===== src/rtl/shifter_arbiter_if.sv =====
// Request/result bundle between four shift requesters, the arbiter and the result consumer.
interface shifter_arbiter_if #(
  parameter int N    = 8,
  parameter int LOGN = 3,
  parameter int NREQ = 4
);
  logic [NREQ-1:0]      req_valid;
  logic [NREQ*N-1:0]    req_data;
  logic [NREQ*LOGN-1:0] req_amt;
  logic [NREQ-1:0]      req_ready;
  logic                 res_valid;
  logic [N-1:0]         res_data;
  logic [1:0]           res_id;
  logic                 res_ready;

  modport master (
    output req_valid, req_data, req_amt, res_ready,
    input  req_ready, res_valid, res_data, res_id
  );
  modport slave (
    input  req_valid, req_data, req_amt, res_ready,
    output req_ready, res_valid, res_data, res_id
  );
endinterface


===== src/rtl/shifter_arbiter.sv =====
// Round-robin arbiter sharing one combinational rotate-left barrel shifter
// among four requesters, with a single registered result slot.
module barrel_shifter #(
  parameter int N    = 8,
  parameter int LOGN = 3
) (
  input  logic [N-1:0]    in,
  input  logic [LOGN-1:0] sh_sel,
  output logic [N-1:0]    out
);
  logic [LOGN:0][N-1:0] st;

  assign st[0] = in;
  for (genvar k = 0; k < LOGN; k++) begin : g_stage
    localparam int SH = 1 << k;
    assign st[k+1] = sh_sel[k] ? {st[k][N-1-SH:0], st[k][N-1:N-SH]} : st[k];
  end
  assign out = st[LOGN];
endmodule

module shifter_arbiter #(
  parameter int N    = 8,
  parameter int LOGN = 3,
  parameter int NREQ = 4
) (
  input  logic            clk,
  input  logic            rst,
  shifter_arbiter_if.slave bus
);
  logic [1:0]      ptr_q, ptr_d;
  logic            res_valid_q, res_valid_d;
  logic [N-1:0]    res_data_q, res_data_d;
  logic [1:0]      res_id_q, res_id_d;

  logic [1:0]      gidx;
  logic            any_req, slot_free, xfer;
  logic [N-1:0]    sh_in, sh_out;
  logic [LOGN-1:0] sh_amt;

  // Scan downward so the lowest offset from ptr is the last (winning) assignment.
  always_comb begin
    gidx = ptr_q;
    for (int k = NREQ-1; k >= 0; k--) begin
      if (bus.req_valid[ptr_q + 2'(k)]) gidx = ptr_q + 2'(k);
    end
  end

  assign any_req   = |bus.req_valid;
  assign slot_free = !res_valid_q || bus.res_ready;
  assign xfer      = any_req && slot_free && !rst;
  assign bus.req_ready = xfer ? (NREQ'(1) << gidx) : '0;

  assign sh_in  = bus.req_data[gidx*N +: N];
  assign sh_amt = bus.req_amt[gidx*LOGN +: LOGN];

  barrel_shifter #(.N(N), .LOGN(LOGN)) u_shifter (
    .in     (sh_in),
    .sh_sel (sh_amt),
    .out    (sh_out)
  );

  always_comb begin
    ptr_d       = ptr_q;
    res_valid_d = res_valid_q;
    res_data_d  = res_data_q;
    res_id_d    = res_id_q;
    if (xfer) begin
      res_data_d  = sh_out;
      res_id_d    = gidx;
      res_valid_d = 1'b1;
      ptr_d       = gidx + 2'd1;
    end else if (res_valid_q && bus.res_ready) begin
      res_valid_d = 1'b0;
    end
  end

  always_ff @(posedge clk) begin
    if (rst) begin
      ptr_q       <= '0;
      res_valid_q <= 1'b0;
      res_data_q  <= '0;
      res_id_q    <= '0;
    end else begin
      ptr_q       <= ptr_d;
      res_valid_q <= res_valid_d;
      res_data_q  <= res_data_d;
      res_id_q    <= res_id_d;
    end
  end

  assign bus.res_valid = res_valid_q;
  assign bus.res_data  = res_data_q;
  assign bus.res_id    = res_id_q;
endmodule


===== src/flat_wrapper.sv =====
// flat-port wrapper written by rule: the top's interface ports become plain ports
module shifter_arbiter_flat 
#(
  parameter int N    = 8,
  parameter int LOGN = 3,
  parameter int NREQ = 4
)
  (clk, rst, bus_req_valid, bus_req_data, bus_req_amt, bus_res_ready, bus_req_ready, bus_res_valid, bus_res_data, bus_res_id);
  shifter_arbiter_if #(.N(N), .LOGN(LOGN), .NREQ(NREQ)) bus_i ();
  input  logic clk;
  input  logic rst;
  input wire logic [$bits(bus_i.req_valid)-1:0] bus_req_valid;
  input wire logic [$bits(bus_i.req_data)-1:0] bus_req_data;
  input wire logic [$bits(bus_i.req_amt)-1:0] bus_req_amt;
  input wire logic [$bits(bus_i.res_ready)-1:0] bus_res_ready;
  output wire logic [$bits(bus_i.req_ready)-1:0] bus_req_ready;
  output wire logic [$bits(bus_i.res_valid)-1:0] bus_res_valid;
  output wire logic [$bits(bus_i.res_data)-1:0] bus_res_data;
  output wire logic [$bits(bus_i.res_id)-1:0] bus_res_id;
  assign bus_i.req_valid = bus_req_valid;
  assign bus_i.req_data = bus_req_data;
  assign bus_i.req_amt = bus_req_amt;
  assign bus_i.res_ready = bus_res_ready;
  assign bus_req_ready = bus_i.req_ready;
  assign bus_res_valid = bus_i.res_valid;
  assign bus_res_data = bus_i.res_data;
  assign bus_res_id = bus_i.res_id;
  shifter_arbiter #(.N(N), .LOGN(LOGN), .NREQ(NREQ)) u_core (.clk(clk), .rst(rst), .bus(bus_i));
endmodule

===== config.mk =====
export PLATFORM = asap7
export DESIGN_NAME = shifter_arbiter_flat
export DESIGN_NICKNAME = d
export VERILOG_FILES = /design/src/rtl/shifter_arbiter_if.sv /design/src/rtl/shifter_arbiter.sv /design/src/flat_wrapper.sv
export SDC_FILE = /design/constraint.sdc
export NUM_CORES = 1
export LEC_CHECK = 0
export BUFFER_PORTS_ARGS = -buffer_cell BUFx2_ASAP7_75t_R
export CORE_MARGIN = 1.5
export CORE_UTILIZATION = 46
export CORNER = TC
export DETAILED_ROUTE_END_ITERATION = 10
export GPL_ROUTABILITY_DRIVEN = 0
export MAX_ROUTING_LAYER = M5
export PLACE_DENSITY = 0.78
export SETUP_SLACK_MARGIN = 10.0
export SLEW_MARGIN = 5
export SYNTH_ARGS = -nofsm -noshare
export SYNTH_HDL_FRONTEND = slang
export SYNTH_SLANG_ARGS = --single-unit

===== constraint.sdc =====
# times in ps, capacitances in fF
create_clock -name clk -period 340 [get_ports clk]
set_clock_uncertainty 5 [all_clocks]
set_input_delay 17 -clock clk [delete_from_list [all_inputs] [get_ports clk]]
set_output_delay 17 -clock clk [all_outputs]
set_load 1 [all_outputs]

==> reports/results.txt, run 1 <==
Mapped Area = 22.5 um2
# IOs = 66
TritonCTS Buffers = 3
Core ar. = 47.0 um2
Area post-placement = 30.0 um2
Layout Nets = 329
Post-Syn Area per Cell = 0.117 um2
# diodes = 0
H-Tree Depth = 1
Leak = 26.1 nW
Share of layout cells above drive strength 1 = 0.578
Worst stage delay on the critical path = 63 ps
Power Dens Cells = 9570 nW/um2
Worst Setup End Kind = flop
Tcrit/Tclk final = 1.08
First-pass GRT wire length = 896 um
CP Cell Sequence = AND2x2 -> AO221x2 -> BUFx6f -> AND3x1 -> AO221x2 -> AND4x1 -> OR3x1 -> OA211x2 -> OR3x1
RSZ-0062 raised after global routing = true
Root Buffer Master = BUFx2
Dpl ws = -33.0 ps
# clock sinks = 13
Synth Register Bits = 13
ANT nets after route = 0
CTS tree = built
DP HPWL = 495 um
P&R area growth vs syn = 38.6%
Via/cell ratio = 6.82
DRT iter0 DRCs = 72
Status = finished with violations
Number of global-route vias before repair = 2111
Longest Clk Path Bufs = 2
Fmax = 2730 MHz
Die area = 99.9 um2
PortBufs = 65
Worst reg2reg setup slack = -26 ps
Synth Net Count = 243
Critical Path AT = 399 ps
Fin Setup TNS = -177 ps
Total wire length = 579 um
Power consumption = 0.000299 W
Final Critical Period = 366 ps
Pins Over Slew Limit = 0
Slowest CP cell = DFFHQNx1
Kind of critical path = reg2reg
Commonest non-fill, non-tap cell in the layout = BUFx2
Number of max-cap violations = 0
Synth Warn # = 1
Worst Tran Pin Value = 60.4 ps
Total Routing Usage GR = 0.0888
Worst relative slew slack = 0.811
Max VDD drop = 2.08 mV
Startpoint Class = flop
Final Instance Area = 31.2 um2
Die width = 10.0 um
Worst-skew pair later-pin latency = 42 ps
Seq/Total Area, Yosys = 0.168
Total gr overflow = 0
Die Span Y = 10.0 um
Syn Inst Count = 192
Initial DRT Pass Iterations = 4
Cell variety after synth = 24
Min-delay worst type = in2reg
CP required = 373 ps
Starting Density = 0.479
Rows = 25
Finish-stage setup viols = 8
Most frequent cells in the layout = 71 x BUFx2, 26 x OA211x2, 23 x AND3x1
Worst setup margin = -25.8 ps
Drt wl/cell = 1.77 um
Largest net degree at the start of global routing = 14
Drc violations = 0
Final Hold Vio Count = 0
Vias after detailed routing = 2229
Violated checks = negative setup slack
Crit Path Max Fanout = 8
Clock-pin slew on the worst setup and hold paths = 26 ps
## timing repair
item,in CTS,in global routing
setup buffers,1,1
hold endpoints to repair,1,0
hold buffers,2,0
setup endpoints to repair,9,9
pin swaps,13,4
resized for setup,10,3
cloned,1,1
## sequential cells by signal (all words and copies together) (netlist names)
signal	flops
u_core.bus.res_valid	1
u_core.bus.res_data	8
u_core.bus.res_id	2
u_core.ptr_q	2
## power by group
group | total [W] | internal [W] | leakage, nW | switching (W)
registers | 0.0000748 | 0.0000660 | 2.96 | 0.00000879
clock network | 0.0000271 | 0.0000120 | 0.273 | 0.0000152
logic | 0.000197 | 0.000110 | 22.9 | 0.0000868
## critical path: cells and delay by family, from the launching register on
family,cells,cell delay (ps)
compound gates,3,133
buf+inv,1,26
simple gates,5,132
flops,1,63
## cell type report
class	count	area, um2
multi-input cells	145	16.7
fillers	277	15.8
repair buffers	97	8.15
flip-flops and latches	13	3.79
well taps	50	1.46
inverters	18	0.802
clock buffers	4	0.292
## per-stage QoR
stage                     hold slack (ps)  cells  utilization
after floorplan                      25.5    192            -
after global placement               46.6    317        0.638
after detailed placement             47.8    317        0.638
after CTS                            13.1    325        0.659
after global routing                 12.6    327        0.664
final                                13.9    327        0.664
## Yosys cell counts
cell type   n  area (um2)
AND2x2      4       0.350
AND3x1     23        2.01
AND4x1      8       0.816
AO211x2    11        2.57
AO21x1      9       0.787
AO221x1    14        2.04
AO22x1      1       0.131
AOI211x1    1       0.175
AOI21x1     1       0.117
AOI221x1    1       0.204
BUFx2      14        1.02
BUFx6f      2       0.292
DFFHQNx1   13        3.79
INVx1      18       0.787
NAND2x1     3       0.262
NAND2x2     1       0.146
NOR2x1     12        1.05
OA211x2    26        3.03
OA21x2      5       0.510
OAI21x1     2       0.233
OAI22x1     2       0.292
OR2x2       7       0.612
OR3x1      13        1.14
XOR2x2      1       0.160
## cells by family (layout without fill, tap and decap cells)
kind of cell    Yosys count  in the layout  share of synthesized area
compound gates           73             73                      0.448
xor+xnor                  1              1                    0.00712
buf+inv                  34            119                     0.0932
flops                    13             13                      0.168
simple gates             71             71                      0.283
## routing by layer
metal | GRT usage | wire length (um) | vias to the layer above
M3 | 0.129 | 260 | 149
M7 | - | 0 | -
M5 | 0.0385 | 45 | 0
M1 | - | - | 907
M6 | - | 0 | 0
M4 | 0.0196 | 55 | 37
M2 | 0.146 | 218 | 1136
## worst paths after layout
kind / startpoint / endpoint / depth (start not counted)
max: u_core.ptr_q[1] / u_core.bus.res_data[3] / 9
min: rst / u_core.bus.res_id[0] / 3
max reg2reg: u_core.ptr_q[1] / u_core.bus.res_data[3] / 9
min reg2reg: u_core.bus.res_id[0] / u_core.bus.res_id[0] / 1
No activity file was read; power rests on OpenSTA's default activity.
==> run 2, diff against run 1 <==
- CORE_UTILIZATION: 46 -> 51
- PLACE_DENSITY: 0.78 -> 0.82
- clock period: 340 -> 390 ps (I/O delays scaled with it)
==> run 2 against run 1 <==
Compared with the run above: clock power fell by 12%; final cell count fell by 3.7%; critical path depth is 1 higher; the run now ends clean; largest cell class unchanged; sequential power down 13%; register-to-register slack better by 38 ps; worst setup slack improved by 38 ps; critical path type unchanged; hold slack improved by 2.9 ps.
==> reports/results.txt, run 2 (synthesis gave the netlist of run 1 again) <==
Status = complete, no violations
Filler cells = 236 (-15%)
Power Dens Cells = 8300 nW/um2 (-13%)
H-Tree Depth = 1 (unchanged)
Worst-skew pair later-pin latency = 42 ps (about the same)
Commonest non-fill, non-tap cell in the layout = BUFx2
TritonCTS Buffers = 3 (unchanged)
Total wire length = 597 um (+3.1%)
Worst stage delay on the critical path = 63 ps (about the same)
M4 Track Usage GR = 0.0243 (+0.00473)
Worst setup margin = 12.2 ps (+38.1 ps)
Root Buffer Master = BUFx2
Rows = 24 (-4.0%)
Total Routing Usage GR = 0.0961 (+0.00734)
Startpoint Class = flop
Pins Over Slew Limit = 0 (unchanged)
Critical Path AT = 412 ps (+13 ps)
CP Cell Sequence = AND2x2 -> AO221x2 -> BUFx6f -> BUFx3 -> AND3x4 -> AOI211x1 -> OA211x2 -> OR3x1 -> OA211x2 -> OR3x1
Tcrit/Tclk final = 0.969 (-0.107)
First-pass GRT wire length = 893 um (-0.33%)
Max VDD drop = 2.36 mV (+13%)
Share of layout cells above drive strength 1 = 0.566 (-0.0121)
PortBufs = 65 (unchanged)
Most frequent cells in the layout = 71 x BUFx2, 26 x OA211x2, 21 x AND3x1
M3 Track Usage GR = 0.144 (+0.0148)
Longest Clk Path Bufs = 2 (unchanged)
Final Critical Period = 378 ps (+11.9 ps)
P&R area growth vs syn = 33.4%
# clock sinks = 13 (unchanged)
Dpl ws = 0.772 ps (+33.8 ps)
Largest net degree at the start of global routing = 25 (+11)
Number of global-route vias before repair = 2001 (-5.2%)
Crit Path Max Fanout = 7 (-1)
Die Span Y = 9.65 um (-3.5%)
Via/cell ratio = 7.07 (+3.7%)
Drc violations = 0 (unchanged)
# diodes = 0 (unchanged)
Die width = 9.65 um (-3.5%)
CP required = 424 ps (+51 ps)
Final Hold Vio Count = 0 (unchanged)
R2R Path Start = u_core.ptr_q[1]
Die area = 93.0 um2 (-6.9%)
Drt wl/cell = 1.90 um (+7.0%)
Hold WS = 16.7 ps (+2.88 ps)
Kind of critical path = reg2reg
Min-delay worst type = in2reg
Post-Place Cells = 297 (-6.3%)
Clock-pin slew on the worst setup and hold paths = 26 ps (about the same)
Area post-placement = 28.2 um2 (-6.0%)
Layout Nets = 319 (-3.0%)
ANT nets after route = 0 (unchanged)
Worst Setup End Kind = flop
Non-filler cells, final = 315 (-3.7%)
# IOs = 66 (unchanged)
Worst Tran Pin Value = 87.1 ps (+26.7 ps)
RSZ-0062 raised after global routing = true
Fmax = 2650 MHz (-3.2%)
DP HPWL = 466 um (-5.9%)
Worst relative slew slack = 0.728 (-0.0835)
Finish-stage setup viols = 0 (-8)
Final Instance Area = 30.0 um2 (-3.8%)
Slowest CP cell = DFFHQNx1
Leak = 24.5 nW (-6.3%)
Initial DRT Pass Iterations = 4 (unchanged)
Starting Density = 0.528 (+0.0486)
Vias after detailed routing = 2226 (-0.13%)
GRT busiest layer = M2
DRT iter0 DRCs = 72 (unchanged)
Fin Setup TNS = 0 ps (+177 ps)
CTS tree = built
M2 Use GR = 0.166 (+0.0194)
Total gr overflow = 0 (unchanged)
Number of max-cap violations = 0 (unchanged)
Core ar. = 42.7 um2 (-9.2%)
Largest register FFs = 8 (unchanged)
Min-delay src = bus_res_ready
CP startpoint = u_core.ptr_q[1]
-- run 2: through the flow --
stage / utilization / total power (W)
floorplan: - / 0.000188
global placement: 0.660 / 0.000216
detailed placement: 0.660 / 0.000217
CTS: 0.675 / 0.000242
global route: 0.704 / 0.000260
finish: 0.704 / 0.000249
-- run 2: power breakdown --
part	switching, W	internal (W)	total, W
logic	0.0000738	0.0000869	0.000161
registers	0.00000738	0.0000575	0.0000649
clock network	0.0000134	0.0000104	0.0000238
total	0.0000947	0.000155	0.000249
-- run 2: what timing repair did --
action / 4_1_cts / 5_1_grt
pin swaps: 1 / 8
setup buffers: 2 / 8
endpoints found under the setup margin: 8 / 8
endpoints found under the hold margin: 1 / 0
resized for setup: 1 / 10
gates cloned: 0 / 2
hold buffers: 2 / 0
-- run 2: area by class of cell --
type,instances,area (um2),area share
Multi-Input combinational cell,145,16.9,0.563
Timing Repair Buffer,87,6.87,0.229
Sequential cell,13,3.79,0.126
Tap cell,48,1.40,0.0466
Inverter,18,0.787,0.0262
Clock buffer,4,0.292,0.00970
-- run 2: worst max-delay path, delay by kind of cell, from the launching register on --
family          cells  cell delay, ps
simple gates        4             113
flops               1              63
compound gates      4             147
buf+inv             2              44
-- run 2: worst paths after layout --
kind / to / slack, ps / cells past startpoint
max: u_core.bus.res_data[6] / 12 / 10
min: u_core.bus.res_valid / 17 / 4
max reg2reg: u_core.bus.res_data[6] / 12 / 10
min reg2reg: u_core.bus.res_id[0] / 48 / 1
-- run 2: per-layer routing --
| metal | part of all wire | wire length, um | up-vias |
|---|---|---|---|
| M7 | 0 | 0 | - |
| M4 | 0.099 | 59 | 37 |
| M2 | 0.38 | 226 | 1146 |
| M5 | 0.049 | 29 | 0 |
| M3 | 0.47 | 282 | 156 |
| M1 | - | - | 887 |
| M6 | 0 | 0 | 0 |
==> run 3, diff against run 2 <==
- BUFFER_PORTS_ARGS: -buffer_cell BUFx2_ASAP7_75t_R -> -buffer_cell BUFx4_ASAP7_75t_R
==> run 3 against run 2 <==
Compared with the run above: clock-buffer cell count unchanged; critical path depth decreased by 1; flip-flop and latch count unchanged; worst setup slack improved by 4.5 ps; sequential share of layout area decreased by 0.45 points; first-iteration DRC count decreased by 28%; via count decreased by 4.9%; power increased by 2.7%; highest routed layer unchanged; largest power group unchanged; routed wire length decreased by 4.0%; hold slack got worse by 10 ps; die area unchanged; core utilization increased by 2.6 points.
==> reports/results.txt, run 3 (synthesis gave the netlist of run 1 again) <==
Power Dens Cells = 8220 nW/um2 (-1.0%)
Worst relative slew slack = 0.746 (+0.0179)
Power consumption = 0.000256 W (+2.7%)
Die Span Y = 9.65 um (unchanged)
Fmax = 2680 MHz (+1.2%)
Total Routing Usage GR = 0.0935 (-0.00263)
Clock-pin slew on the worst setup and hold paths = 26 ps (about the same)
P&R area growth vs syn = 38.3%
Pins Over Slew Limit = 0 (unchanged)
Number of max-cap violations = 0 (unchanged)
Total gr overflow = 0 (unchanged)
DRT iter0 DRCs = 52 (-28%)
Layout Nets = 311 (-2.5%)
Largest net degree at the start of global routing = 19 (-24%)
Vias after detailed routing = 2118 (-4.9%)
Kind of critical path = reg2reg
TritonCTS Buffers = 3 (unchanged)
Drt wl/cell = 1.87 um (-1.5%)
# IOs = 66 (unchanged)
RSZ-0062 raised after global routing = true
Multi-input gate area = 16.8 um2 (-0.69%)
Register area = 3.79 um2 (unchanged)
First-pass GRT wire length = 860 um (-3.7%)
Worst-skew pair later-pin latency = 42 ps (about the same)
DP HPWL = 483 um (+3.7%)
Starting Density = 0.528 (unchanged)
Share of layout cells above drive strength 1 = 0.548 (-0.0173)
Worst Tran Pin Value = 81.4 ps (-5.72 ps)
CP required = 423 ps (about the same)
Status = complete, no violations
# clock sinks = 13 (unchanged)
Worst setup margin = 16.7 ps (+4.48 ps)
GRT busiest layer = M2
Largest register FFs = 8 (unchanged)
M2 Use GR = 0.151 (-0.0145)
Total wire length = 573 um (-4.0%)
Leak = 27.1 nW (+11%)
Die width = 9.65 um (unchanged)
PortBufs = 65 (unchanged)
Initial DRT Pass Iterations = 4 (unchanged)
Dpl ws = 10.7 ps (+9.92 ps)
Number of global-route vias before repair = 1989 (-0.60%)
Filler cells = 236 (unchanged)
ANT nets after route = 0 (unchanged)
Die area = 93.0 um2 (unchanged)
M3 Track Usage GR = 0.139 (-0.00485)
Core ar. = 42.7 um2 (unchanged)
Final Critical Period = 373 ps (-4.48 ps)
Rows = 24 (unchanged)
Most frequent cells in the layout = 65 x BUFx4, 26 x OA211x2, 22 x AND3x1
CTS tree = built
# diodes = 0 (unchanged)
Worst Setup End Kind = flop
H-Tree Depth = 1 (unchanged)
Min-delay worst type = in2reg
Startpoint Class = flop
Via/cell ratio = 6.90 (-2.4%)
Final Hold Vio Count = 0 (unchanged)
M4 Track Usage GR = 0.0266 (+0.00225)
Max VDD drop = 1.72 mV (-27%)
Commonest non-fill, non-tap cell in the layout = BUFx4
Finish-stage setup viols = 0 (unchanged)
Tcrit/Tclk final = 0.957 (-0.0115)
Drc violations = 0 (unchanged)
Crit Path Max Fanout = 7 (unchanged)
Fin Setup TNS = 0 ps (unchanged)
Longest Clk Path Bufs = 2 (unchanged)
CTS hold repair buffers = 0 (-2)
Critical Path AT = 406 ps (-5 ps)
Root Buffer Master = BUFx2
==> run 3: worst max-delay path, cell delays in order, from the launching register on <==
cell	delay, ps
DFFHQNx1	64
AND2x2	24
AO221x2	41
BUFx3	29
AND3x1	32
AOI211x1	24
OA211x2	47
OR3x1	33
OA211x2	39
OR3x1	29
==> run 3: metrics by stage <==
step | hold slack [ps] | std cells | area, um2 | util
detailed placement | 48.1 | 299 | 30.2 | 0.708
finish | 6.58 | 307 | 31.2 | 0.730
global placement | 48.2 | 299 | 30.2 | 0.708
floorplan | 28.0 | 192 | 22.5 | -
global route | 5.13 | 307 | 31.2 | 0.730
CTS | 5.51 | 303 | 30.5 | 0.716
==> run 3: power by group <==
group	internal [W]	switching, W
Clock	0.0000104	0.0000131
Combinational	0.0000952	0.0000725
Sequential	0.0000575	0.00000734
Total	0.000163	0.0000930
==> run 3: worst paths after layout <==
check | from | to | slack, ps | depth (start not counted)
max | u_core.ptr_q[1] | u_core.bus.res_data[7] | 17 | 9
min | bus_res_ready | u_core.bus.res_valid | 7 | 3
max reg2reg | u_core.ptr_q[1] | u_core.bus.res_data[7] | 17 | 9
min reg2reg | u_core.bus.res_id[0] | u_core.bus.res_id[0] | 48 | 1
==> run 3: cell type report <==
cell class,count,share of cell area
clock buffers,4,0.00936
inverters,18,0.0253
multi-input cells,145,0.539
flip-flops and latches,13,0.122
well taps,48,0.0449
repair buffers,79,0.260
==> run 3: what timing repair did <==
action,CTS,global route
pin swaps,0,3
setup endpoints to repair,2,8
hold endpoints to repair,0,0
setup buffers,0,3
gates cloned,0,1
gates resized for setup,1,6
==> run 3: layer usage <==
metal  wire [um]  part of all wire  vias to the layer above
M7             0                 0                        -
M6             0                 0                        0
M5            39             0.068                        0
M4            57             0.099                       35
M3           257              0.45                      154
M2           218              0.38                     1058
M1             -                 -                      871
